<file path="src/rtl/exc_pkg.sv">
// Shared types and constants for the exception controller.
package exc_pkg;

    typedef enum logic [1:0] {
        IDLE    = 2'b00,
        TAKEN   = 2'b01,
        HANDLER = 2'b10
    } exc_state_e;

    localparam logic [3:0] ES_NONE   = 4'b0000;
    localparam logic [3:0] ES_EXTIRQ = 4'b0001;
    localparam logic [3:0] ES_BADOP  = 4'b0010;

    localparam logic [63:0] EXC_VECTOR_DEFAULT = 64'h0000_0000_0000_00D8;

endpackage

</file>
<file path="src/rtl/sync2.sv">
// Two-flop synchronizer for a single-bit level signal; both flops clear on reset.
module sync2 (
    input  logic clk_i,
    input  logic rst_ni,
    input  logic d_i,
    output logic q_o
);

    logic meta_q;
    logic sync_q;

    always_ff @(posedge clk_i or negedge rst_ni) begin
        if (!rst_ni) begin
            meta_q <= 1'b0;
            sync_q <= 1'b0;
        end else begin
            meta_q <= d_i;
            sync_q <= meta_q;
        end
    end

    assign q_o = sync_q;

endmodule

</file>
<file path="src/rtl/exc_ctrl.sv">
// Exception/interrupt controller: ExtIRQ generation, ELR/ESR capture, PC redirect.
// Define EXC_IRQ_SYNC_EN to pass irq_req through a 2-flop synchronizer.
module exc_ctrl
    import exc_pkg::*;
#(
    parameter int unsigned     N          = 64,
    parameter logic [N-1:0]    EXC_VECTOR = EXC_VECTOR_DEFAULT,
    parameter int unsigned     CNT_W      = 8
) (
    input  logic             clk,
    input  logic             reset,
    input  logic             irq_req,
    output logic             irq_ack,
    output logic             ExtIRQ,
    input  logic [3:0]       EStatus,
    input  logic             ERet,
    input  logic [N-1:0]     pc,
    output logic             exc_take,
    output logic             eret_take,
    output logic [N-1:0]     next_exc_pc,
    output logic [N-1:0]     ELR,
    output logic [3:0]       ESR,
    output logic             in_handler,
    output logic             double_fault,
    output logic [CNT_W-1:0] exc_count
);

    exc_state_e       state_q, state_d;
    logic [N-1:0]     elr_q, elr_d;
    logic [3:0]       esr_q, esr_d;
    logic [CNT_W-1:0] cnt_q, cnt_d;
    logic             df_q, df_d;
    logic             irq_s;
    logic             exc_raised;

`ifdef EXC_IRQ_SYNC_EN
    sync2 u_irq_sync (
        .clk_i  (clk),
        .rst_ni (reset),
        .d_i    (irq_req),
        .q_o    (irq_s)
    );
`else
    assign irq_s = irq_req;
`endif

    assign exc_raised = (EStatus != ES_NONE);

    // Combinational requests are gated by reset so every output reads 0 while held.
    always_comb begin
        ExtIRQ      = reset && irq_s && (state_q == IDLE);
        exc_take    = reset && exc_raised && (state_q == IDLE);
        eret_take   = reset && ERet && (state_q != IDLE);
        next_exc_pc = exc_take ? EXC_VECTOR : elr_q;
        irq_ack     = (state_q == TAKEN) && (esr_q == ES_EXTIRQ);
        in_handler  = (state_q != IDLE);
    end

    always_comb begin
        state_d = state_q;
        elr_d   = elr_q;
        esr_d   = esr_q;
        cnt_d   = cnt_q;
        df_d    = df_q;
        unique case (state_q)
            IDLE: begin
                if (exc_raised) begin
                    state_d = TAKEN;
                    elr_d   = pc;
                    esr_d   = EStatus;
                    if (cnt_q != {CNT_W{1'b1}}) begin
                        cnt_d = cnt_q + 1'b1;
                    end
                end
            end
            TAKEN: begin
                state_d = ERet ? IDLE : HANDLER;
                if (exc_raised) begin
                    df_d = 1'b1;
                end
            end
            HANDLER: begin
                if (ERet) begin
                    state_d = IDLE;
                end
                if (exc_raised) begin
                    df_d = 1'b1;
                end
            end
            default: state_d = IDLE;
        endcase
    end

    always_ff @(posedge clk or negedge reset) begin
        if (!reset) begin
            state_q <= IDLE;
            elr_q   <= '0;
            esr_q   <= '0;
            cnt_q   <= '0;
            df_q    <= 1'b0;
        end else begin
            state_q <= state_d;
            elr_q   <= elr_d;
            esr_q   <= esr_d;
            cnt_q   <= cnt_d;
            df_q    <= df_d;
        end
    end

    assign ELR          = elr_q;
    assign ESR          = esr_q;
    assign double_fault = df_q;
    assign exc_count    = cnt_q;

endmodule

</file>
<file path="config.mk">
export PLATFORM = asap7
export DESIGN_NAME = exc_ctrl
export DESIGN_NICKNAME = d
export VERILOG_FILES = /design/src/rtl/exc_pkg.sv /design/src/rtl/sync2.sv /design/src/rtl/exc_ctrl.sv
export SDC_FILE = /design/constraint.sdc
export NUM_CORES = 1
export LEC_CHECK = 0
export BUFFER_PORTS_ARGS = -buffer_cell BUFx4_ASAP7_75t_R
export CAP_MARGIN = 5
export CORE_ASPECT_RATIO = 1.4
export CORE_UTILIZATION = 35
export CORNER = BC
export CTS_BUF_LIST = BUFx8_ASAP7_75t_R
export CTS_CLUSTER_SIZE = 14
export DETAILED_ROUTE_END_ITERATION = 10
export GPL_TIMING_DRIVEN = 0
export SLEW_MARGIN = 20
export SYNTH_ARGS = -nofsm -noshare
export SYNTH_HDL_FRONTEND = slang
export SYNTH_SLANG_ARGS = --single-unit
</file>
<file path="constraint.sdc">
# times in ps, capacitances in fF
create_clock -name clk -period 320 [get_ports clk]
set_clock_uncertainty 20 [all_clocks]
set_input_delay 48 -clock clk [delete_from_list [all_inputs] [get_ports clk]]
set_output_delay 48 -clock clk [all_outputs]
set_load 5 [all_outputs]
</file>
; ---- After elaboration in Yosys (flattened, before gate mapping)
; Index checks and enable logic that the tools add are counted.
[totals]
reg_bits = 79
out_inout_bits = 146
inputBits = 72
elab_cells = 32
[op_classes]
eq_ne = 6
muxes = 5
n_reduce_logical = 15
addsub = 1
[op_table]
columns = operator, n
row1 = 64-bit two-way mux, 1
row2 = 8-bit by 1-bit adder with 8-bit output (second input constant), 1
row3 = 8-bit inequality test (second input constant), 1
row4 = 1-bit logical AND, 7
row5 = 2-bit two-way mux, 3
row6 = 2-bit case mux with 3 select lines, 1
row7 = 2-bit AND reduction, 3
row8 = 4-bit by 1-bit equality test with 1-bit output (second input constant), 1
row9 = 2-bit inequality test (second input constant), 2
row10 = 4-bit nonzero test, 1
row11 = 3-bit AND reduction, 1
row12 = 2-bit by 1-bit equality test with 1-bit output (second input constant), 1
row13 = 2-bit equality test (second input constant), 1
row14 = 2-bit zero test, 1
row15 = 2-bit nonzero test, 1
row16 = 2-bit OR reduction, 1

; ---- Longest topological paths before layout
; Gate-level depths: netlist of the first run.
[logic_depth]
word_depth = 4
ltp_mapped = 6
depth_no_buf = 5

; ---- Worst setup path after synthesis of the first run
; OpenSTA, ideal clock, no wires.
[synth_timing]
path_type = in2out
startpoint = in EStatus[1]
endpoint = out next_exc_pc[54]
path_buffers = 1
path_stages = 6
required_ps = 252.0
arrival_time_ps = 171.3
slack_ps = 80.7
path_cell_list = OR4x1 -> NAND3x2 -> INVx5 -> NAND2x2 -> BUFx3 -> AND2x2
[synth_between]
elab_chain_len = 4
[synth_rtl]
columns = item, line
row1 = "start, declared", exc_ctrl.sv:15  ; input logic [3:0] EStatus,
row2 = 4-bit nonzero test, exc_ctrl.sv:47  ; assign exc_raised = (EStatus != ES_NONE);
row3 = 1-bit logical AND (2 in a row), exc_ctrl.sv:52  ; exc_take = reset && exc_raised && (state_q == IDLE);
row4 = 64-bit two-way mux, exc_ctrl.sv:54  ; next_exc_pc = exc_take ? EXC_VECTOR : elr_q;
row5 = "end, declared", exc_ctrl.sv:20  ; output logic [N-1:0] next_exc_pc,
; No other way between the ends.

; ---- Final worst setup path of the first run
[layout_timing]
startpoint = in reset
endpoint = out next_exc_pc[32]
[layout_between]
elab_chain_len = 3
[layout_rtl]
columns = item, line
row1 = "start, declared", exc_ctrl.sv:11  ; input logic reset,
row2 = 1-bit logical AND (2 in a row), exc_ctrl.sv:52
row3 = 64-bit two-way mux, exc_ctrl.sv:54
; No other way between the ends.

==> results.json, run 1 <==
{
  "run_status": "finished, final reports clean",
  "ff2ff_path_depth": 5,
  "grt_max_degree": 87,
  "drt_drc_violations_left": 0,
  "cpMostUsedCell": "BUFx4",
  "fp.dieW_um": 12.8,
  "cts_setup_buffers": 0,
  "firstDrtPassIters": 3,
  "clockBufferDepth": 2,
  "worstSetupPathType": "primary input to primary output",
  "area_growth_pct": 54.7,
  "dp_hpwl_um": 1200,
  "layout.nets": 791,
  "drv_cap": 0,
  "cts_buffers": 9,
  "hold_violations": 0,
  "ctsHoldBuffers": 0,
  "grt_pass1_vias": 4613,
  "syn-mean-instance-area_um2": 0.137,
  "hp-class": "primary input to async pin",
  "maxSlewHeadroom_pct": 39.4,
  "crit_path_max_incr_delay_ps": 51,
  "clock_latency_ps": 40,
  "grt.overflow.total": 0,
  "period_share_pct": 96.3,
  "crit_family": "buffers and inverters",
  "clkSlewWorstSetupHoldPaths_ps": 13,
  "finalCriticalPeriod_ps": 308,
  "synth_area_um2": 56.6,
  "grt_pass1_wl_um": 2340,
  "cp_data_required_time_ps": 252,
  "setup_viol": 0,
  "num_io_pins": 218,
  "p_leak_nw": 47.8,
  "max_freq_mhz": 3240,
  "ys_types": 27,
  "path_buf_inv": 3,
  "fp.dieH_um": 17.1,
  "seqCellArea_um2": 29.9,
  "slowest_stage": "NAND2x2",
  "grt_usage_pct": 8.47,
  "synth_cells": 413,
  "worst_pin_slew_ps": 194,
  "fin_tns_setup_ps": 0,
  "crit_fanout": 86,
  "fill_cells": 919,
  "slew_viol_final": 0,
  "vias_per_cell": 5.54,
  "drive_above_1_share_pct": 53.9,
  "synth_warnings": 1,
  "timing.rr.start": "state_q[1]",
  "drt_iter0_markers": 117,
  "arrival_ps": 240,
  "die-area_um2": 217,
  "cts.repair.resized": 0,
  "rows": 55,
  "htree_levels": 3,
  "crit_chain": "BUFx4, NAND2x2, BUFx3, AND2x2, BUFx4",
  "cts_tree": "done",
  "timing.rr.end": "exc_count[4]",
  "end_kind": "primary output",
  "routed_wl_um": 1500,
  "vias": 4621,
  "antenna_left": 0,
  "crit_path_start_kind": "primary input",
  "grt_setup_unrepaired": "no",
  "powerDensity_mw_per_mm2": 37600,
  "multi_input_area_um2": 21.0,
  "n_antenna_cell": 0,
  "yosysSeqAreaShare_pct": 52.9,
  "initial_core_util_pct": 35.7,
  "utilization_pct": 55.2,
  "synth-seq-cells": 79,
  "io_buffers": 217,
  "cts.sinks": 79,
  "clockRootBuffer": "BUFx8",
  "post_drt_wl_per_cell_um": 1.80,
  "place_congestion": 0.564,
  "ir_drop_mv": 11.9,
  "core_area_um2": 159,
  "reg2reg_slack_ps": 128
}
[cells in the mapped netlist]
cell | number | area share, %
AND2x2 | 126 | 19
INVx1 | 80 | 6.2
DFFASRHQNx1 | 79 | 53
AO21x1 | 72 | 11
BUFx3 | 18 | 2.8
AND3x1 | 4 | 0.62
BUFx2 | 3 | 0.39
NOR2x1 | 3 | 0.46
OR4x1 | 3 | 0.54
AO32x1 | 2 | 0.41
BUFx6f | 2 | 0.51
OA21x2 | 2 | 0.36
OAI21x1 | 2 | 0.41
OR3x1 | 2 | 0.31
OR5x1 | 2 | 0.41
XNOR2x2 | 2 | 0.57
AND4x1 | 1 | 0.18
AND5x1 | 1 | 0.21
AOI21x1 | 1 | 0.21
INVx5 | 1 | 0.18
NAND2x1 | 1 | 0.15
NAND2x2 | 1 | 0.26
NAND3x2 | 1 | 0.51
OA211x2 | 1 | 0.21
TIEHIx1 | 1 | 0.077
XNOR2x1 | 1 | 0.31
XOR2x2 | 1 | 0.28
[per-stage QoR]
step | setup WS, ps | total power [W] | hold WS, ps | instances | cell area (µm²)
final | 11.7 | 0.00330 | 7.48 | 834 | 87.6
after global routing | 5.63 | 0.00341 | 7.39 | 834 | 87.6
after CTS | 13.0 | 0.00333 | 7.91 | 834 | 87.6
after detailed placement | 13.1 | 0.00304 | 26.9 | 818 | 85.4
after global placement | 15.9 | 0.00303 | 25.8 | 818 | 85.4
after floorplan | 80.7 | 0.00225 | 11.1 | 491 | 60.0
[power breakdown]
group	internal (W)	switching [W]
clock	0.000150	0.000138
sequential	0.000650	0.0000714
combinational	0.00108	0.00121
[worst max-delay path by stage]
stage | from | end | cells past startpoint
after CTS | reset | next_exc_pc[32] | 5
after global routing | reset | next_exc_pc[39] | 5
after floorplan | EStatus[1] | next_exc_pc[54] | 6
after global placement | reset | next_exc_pc[27] | 5
final | reset | next_exc_pc[32] | 5
after detailed placement | reset | next_exc_pc[17] | 5
[area by class of cell]
class	count	area share [%]
Clock inverter	6	0.499
Tie cell	79	3.95
Buffer	23	2.38
Multi-Input combinational cell	229	23.9
Tap cell	110	3.66
Clock buffer	10	2.00
Inverter	81	4.11
Sequential cell	79	34.2
Timing Repair Buffer	217	25.3
[registers in the layout, summed over array words and instances, names as in the netlist]
| register | count |
|---|---|
| ELR | 64 |
| exc_count | 8 |
| ESR | 4 |
| state_q | 2 |
| double_fault | 1 |
[per-layer routing]
metal	track usage (%)	vias up	wire length, µm
M3	16.7	315	702
M6	0	0	0
M7	0	-	0
M1	-	1777	-
M4	3.25	149	146
M5	4.67	0	136
M2	17.2	2380	519
[layout by cell type (no fill, tap or decap)]
master / Yosys / final
OR4x1: 3 / 3
OR5x1: 2 / 2
INVx2: 0 / 1
INVx3: 0 / 1
INVx4: 0 / 3
AO21x1: 72 / 72
NOR2x1: 3 / 3
NAND2x2: 1 / 1
OR3x1: 2 / 2
XOR2x2: 1 / 1
INVx1: 80 / 81
TIEHIx1: 1 / 79
OAI21x1: 2 / 2
INVx5: 1 / 1
BUFx3: 18 / 18
OA21x2: 2 / 2
BUFx8: 0 / 10
BUFx2: 3 / 3
OA211x2: 1 / 1
NAND3x2: 1 / 1
AND4x1: 1 / 1
DFFASRHQNx1: 79 / 79
AND2x2: 126 / 126
NAND2x1: 1 / 1
BUFx4: 0 / 217
AND3x1: 4 / 4
AOI21x1: 1 / 1
BUFx6f: 2 / 2
XNOR2x1: 1 / 1
AO32x1: 2 / 2
XNOR2x2: 2 / 2
AND5x1: 1 / 1
[logic make-up (layout without fill, tap and decap cells)]
logic type      count (synthesis)  in the layout  synth area share (%)
buf+inv                       104            337                  10.0
compound gates                 80             80                  12.7
xor+xnor                        4              4                  1.16
simple gates                  145            145                  23.1
flops                          79             79                  52.9
other cells                     1             79                0.0772
(Power assumes the default switching activity.)
==> inputs of run 2 (changes only) <==
- CTS_BUF_LIST: BUFx8_ASAP7_75t_R -> BUFx4_ASAP7_75t_R BUFx8_ASAP7_75t_R
==> run 2 against run 1 <==
Compared with the run above:
- the run now ends with negative hold slack unresolved
- clock power shrank 20%
- power down 1.9%
- utilization decreased by 0.28 points
- fmax fell by 0.11%
- register-to-register slack is essentially flat
- final cell count grew 0.24%
- non-clock buffer count is 2 higher
- hold slack got worse by 11 ps
- sequential share of layout area up 0.18 points
- sequential cell count is the same
- combinational power barely moved
- wire length about the same
- critical path type unchanged
- largest cell class unchanged
- largest power group unchanged
- highest routed layer unchanged
==> results.json, run 2 (synthesis gave the netlist of run 1 again) <==
{
  "drive_above_1_share_pct": 54.1,
  "hp-class": "primary input to async pin",
  "highest_layer": "M5",
  "place_ws_ps": 13.1,
  "arrival_ps": 241,
  "seqCellArea_um2": 29.9,
  "setup_viol": 0,
  "largest_register_ffs": 64,
  "period_share_pct": 96.4,
  "fp.dieW_um": 12.8,
  "crit_path_start_kind": "primary input",
  "placed_area_um2": 85.4,
  "clkSlewWorstSetupHoldPaths_ps": 19,
  "power_w": 0.00323,
  "num_io_pins": 218,
  "n_antenna_cell": 0,
  "crit_family": "buffers and inverters",
  "cpMostUsedCell": "BUFx4",
  "layout.nets": 793,
  "cts_tree": "done",
  "vias_per_cell": 5.54,
  "cts_buffers": 9,
  "crit_path_max_incr_delay_ps": 51,
  "powerDensity_mw_per_mm2": 37100,
  "multi_input_area_um2": 21.0,
  "place_congestion": 0.564,
  "grt.overflow.total": 0,
  "post_drt_wl_per_cell_um": 1.80,
  "firstDrtPassIters": 3,
  "hold_violations": 2,
  "initial_core_util_pct": 35.7,
  "routed_wl_um": 1510,
  "clockRootBuffer": "BUFx4",
  "grt_pass1_vias": 4600,
  "drt_drc_violations_left": 0,
  "fin_tns_setup_ps": 0,
  "p_leak_nw": 47.3,
  "mostFrequentLayoutCells": "BUFx4, AND2x2, INVx1",
  "end_kind": "primary output",
  "dr_wl_m3_um": 707,
  "dp_hpwl_um": 1200,
  "grt_pass1_wl_um": 2330,
  "finalInstanceArea_um2": 87.1,
  "drt_iter0_markers": 101,
  "grt_max_degree": 87,
  "cp_data_required_time_ps": 252,
  "max_freq_mhz": 3240,
  "violations": "negative hold slack",
  "cts.sinks": 79,
  "dr_wl_m4_um": 141,
  "crit_fanout": 86,
  "fill_cells": 919,
  "ir_drop_mv": 11.9,
  "slowest_stage": "NAND2x2",
  "run_status": "complete, but fails checks",
  "path_buf_inv": 3,
  "crit_chain": "BUFx4, NAND2x2, BUFx3, AND2x2, BUFx4",
  "die-area_um2": 217,
  "whs_ps": -3.62,
  "htree_levels": 3,
  "fin_cells": 836,
  "slew_viol_final": 0,
  "grt_setup_unrepaired": "no",
  "vias": 4635,
  "fp.dieH_um": 17.1,
  "dp.cells": 818,
  "area_growth_pct": 53.9,
  "maxSlewHeadroom_pct": 42.3,
  "drv_cap": 0,
  "antenna_left": 0,
  "grt_usage_pct": 8.43,
  "drt-m2-wl_um": 521,
  "core_area_um2": 159,
  "setup_ws_ps": 11.4,
  "worst_pin_slew_ps": 185,
  "clock_latency_ps": 47,
  "worstSetupPathType": "primary input to primary output",
  "io_buffers": 217,
  "final_common_cell": "BUFx4",
  "rows": 55,
  "clockBufferDepth": 2,
  "finalCriticalPeriod_ps": 309
}
-- run 2: final timing paths --
check,start,to,slack [ps],cells after the start
worst max-delay path,reset,next_exc_pc[32],11,5
min in group clk,EStatus[1],ESR[1],3,2
worst min-delay path,reset,ELR[25],-4,1
worst max register to register,state_q[1],exc_count[4],127,5
max in group asynchronous,reset,ELR[51],228,1
worst min register to register,exc_count[1],exc_count[1],27,1
-- run 2: power breakdown --
| group | internal [W] | switching (W) |
|---|---|---|
| Combinational | 0.00108 | 0.00121 |
| Sequential | 0.000647 | 0.0000713 |
| Clock | 0.0000969 | 0.000132 |
-- run 2: timing repair --
item / in CTS / in global routing
setup buffers: 0 / 0
hold buffers: 1 / 1
endpoints found under the hold margin: 1 / 1
gates resized for setup: 0 / 0
-- run 2: area by class of cell --
| type | instances | area share [%] |
|---|---|---|
| Inverter | 81 | 4.13 |
| Tie cell | 79 | 3.97 |
| Clock buffer | 11 | 1.37 |
| Sequential cell | 79 | 34.4 |
| Buffer | 23 | 2.39 |
| Clock inverter | 5 | 0.452 |
| Tap cell | 110 | 3.68 |
| Timing Repair Buffer | 219 | 25.6 |
| Multi-Input combinational cell | 229 | 24.0 |
-- run 2: through the flow --
| step | hold slack [ps] | utilization [%] |
|---|---|---|
| after global routing | 0.0508 | 54.9 |
| after global placement | 25.8 | 53.8 |
| after detailed placement | 26.9 | 53.8 |
| after CTS | 0.547 | 54.8 |
| final | -3.62 | 54.9 |
| after floorplan | 11.1 | - |
-- run 2: worst reg2reg max path, delay by kind of cell, from the launching register on --
kind,cells,stage delay [ps]
flops,1,40
buf+inv,2,50
simple gates,2,47
xor+xnor,1,22
-- run 2: per-layer routing --
metal	global-route usage, %	vias to the layer above
M7	0	-
M6	0	0
M5	4.67	0
M4	3.18	140
M3	16.6	315
M2	17.1	2399
M1	-	1781
==> inputs of run 3 (changes only) <==
- ABC_AREA: default -> 1
==> run 3 against run 2 <==
Compared with the run above:
- the run now ends clean
- via count up 7.6%
- sequential power up 6.5%
- count of clock-buffer cells in the layout up 1
- fmax down 0.56%
- synthesized cell count up 4.1%
- utilization up 3.3 points
- worst setup slack worse by 1.7 ps
- design area up 10%
- global-route usage up 0.16 points
- critical endpoint is now next_exc_pc[12]
- highest routed layer unchanged
==> results.json, run 3 <==
{
  "clock_latency_ps": 48,
  "grt_pass1_wl_um": 2480,
  "synth_area_um2": 59.1,
  "p_comb_share_pct": 69.5,
  "area_growth_pct": 62.4,
  "dp_hpwl_um": 1260,
  "utilization_pct": 58.2,
  "synthArstFlopShare_pct": 100,
  "yosysTopAreaCell": "DFFASRHQNx1",
  "drt_drc_violations_left": 0,
  "yosysTopAreaCellShare_pct": 50.7,
  "finalInstanceArea_um2": 95.9,
  "arrival_ps": 242,
  "grt.overflow.total": 0,
  "fill_cells": 964,
  "n_antenna_cell": 0,
  "internal-power_w": 0.00183,
  "run_status": "finished, final reports clean",
  "maxSlewHeadroom_pct": 40.0,
  "finalCriticalPeriod_ps": 310,
  "die-area_um2": 225,
  "power_frac_seq_pct": 23.2,
  "max_freq_mhz": 3220,
  "antenna_left": 0,
  "whs_ps": 5.03,
  "crit_fanout": 82,
  "switchingPower_w": 0.00146,
  "post_drt_wl_per_cell_um": 1.71,
  "clockRootBuffer": "BUFx4",
  "slew_viol_final": 0,
  "num_io_pins": 218,
  "ff2ff_path_depth": 9,
  "ys_types": 24,
  "rows": 56,
  "powerDensity_mw_per_mm2": 34400,
  "synth_cells": 430,
  "fp.dieH_um": 17.4,
  "layout.nets": 885,
  "drv_cap": 0,
  "synth-seq-cells": 79,
  "cts_buffers": 9,
  "synthFlopType": "DFFASRHQNx1",
  "vias": 4988,
  "hold_violations": 0,
  "placed_area_um2": 87.9,
  "vias_per_cell": 5.37,
  "firstDrtPassIters": 3,
  "p_clk_share_pct": 7.3,
  "synth_compound_gate_area_share_pct": 12.6,
  "synthXorXnorAreaFrac_pct": 1.36,
  "drt_iter0_markers": 126,
  "synth-simple-area-share_pct": 24.3,
  "switching_share_pct": 44.4,
  "syn-mean-instance-area_um2": 0.137,
  "period_share_pct": 97.0,
  "synth.top_cells.by_area": "DFFASRHQNx1, NOR2x1, AO21x1",
  "io_buffers": 217,
  "synth_warnings": 1,
  "final_common_cell": "BUFx4",
  "grt_setup_unrepaired": "no",
  "cts.sinks": 79,
  "initial_core_util_pct": 35.8,
  "cts_tree": "done",
  "clockBufferDepth": 2,
  "crit_path_start_kind": "primary input",
  "power_w": 0.00330,
  "mostFrequentLayoutCells": "BUFx4, INVx1, DFFASRHQNx1, TIEHIx1, NOR2x1",
  "routed_wl_um": 1590,
  "core_area_um2": 165,
  "grt_max_degree": 83,
  "fp.dieW_um": 13.0,
  "worstSetupPathType": "primary input to primary output",
  "ir_drop_mv": 12.6,
  "grt_pass1_vias": 5250,
  "clkSlewWorstSetupHoldPaths_ps": 17,
  "drive_above_1_share_pct": 49.1,
  "fin_tns_setup_ps": 0,
  "setup_viol": 0,
  "htree_levels": 3,
  "synth.most_common_cell": "INVx1",
  "place_congestion": 0.551,
  "p_leak_nw": 51.2,
  "worst_pin_slew_ps": 192,
  "synthTopCellsByCount": "INVx1, DFFASRHQNx1, NOR2x1, AO21x1, AND2x2",
  "largest_register_ffs": 64,
  "synthAdderAreaFrac_pct": 0,
  "yosysSeqAreaShare_pct": 50.7,
  "end_kind": "primary output",
  "hp-class": "primary input to async pin",
  "grt_usage_pct": 8.60,
  "synth_comb_area_leader": "simple AND/OR/NAND/NOR gates",
  "cp_data_required_time_ps": 252
}
-- run 3: final timing paths --
| kind | end | from | slack [ps] |
|---|---|---|---|
| setup / recovery | next_exc_pc[12] | reset | 10 |
| hold / removal | ELR[23] | reset | 5 |
| setup reg to reg | ELR[23] | state_q[0] | 110 |
| hold reg to reg | double_fault | double_fault | 18 |
| max in group asynchronous | ELR[26] | reset | 225 |
| min in group clk | ESR[2] | EStatus[2] | 7 |
-- run 3: cell type report --
type,count,area (µm²),area share (%)
plain buffers,24,3.50,3.65
clock buffers,12,1.44,1.50
clock inverters,3,0.204,0.213
inverters,82,3.59,3.74
multi-input cells,244,22.6,23.5
flip-flops and latches,79,29.9,31.2
well taps,112,3.27,3.40
tie cells,79,3.46,3.60
repair buffers,294,27.9,29.1
-- run 3: worst max-delay path, cell delays in order --
cell and delay (ps):
BUFx4 40, NAND2x2 30, BUFx6f 23, BUFx12f 17, AND2x2 14, BUFx4 20
-- run 3: layer usage --
layer | wire length [µm] | up-vias | track usage [%]
M7 | 0 | - | 0
M6 | 0 | 0 | 0
M5 | 134 | 0 | 4.82
M4 | 115 | 145 | 2.58
M3 | 822 | 321 | 18.2
M2 | 516 | 2554 | 16.4
M1 | - | 1968 | -
-- run 3: power groups by stage --
stage	registers [W]	logic (W)	clock network [W]
after global routing	0.000777	0.00238	0.000252
after CTS	0.000768	0.00226	0.000243
after global placement	0.000777	0.00222	0
after floorplan	0.000762	0.00149	0
after detailed placement	0.000780	0.00223	0
final	0.000766	0.00229	0.000240
-- run 3: cells by family (layout without fill, tap and decap cells) --
| family | after synthesis | in the layout |
|---|---|---|
| buffers and inverters | 106 | 415 |
| XOR/XNOR | 5 | 5 |
| flip-flops | 79 | 79 |
| other | 1 | 79 |
| AO/OA/AOI/OAI | 81 | 81 |
| AND/OR/NAND/NOR | 158 | 158 |
-- run 3: per-stage QoR --
step / cells / setup slack (ps)
after CTS: 920 / 0.298
after detailed placement: 837 / 11.5
after global placement: 837 / 19.3
after floorplan: 508 / 78.3
final: 929 / 9.63
after global routing: 929 / 0.460
-- run 3: what timing repair did --
item / CTS / global route
gates cloned: 0 / 1
endpoints found under the setup margin: 27 / 50
setup buffers: 1 / 7
endpoints found under the hold margin: 66 / 1
hold buffers: 67 / 1
gates resized for setup: 0 / 13
pin swaps: 0 / 1
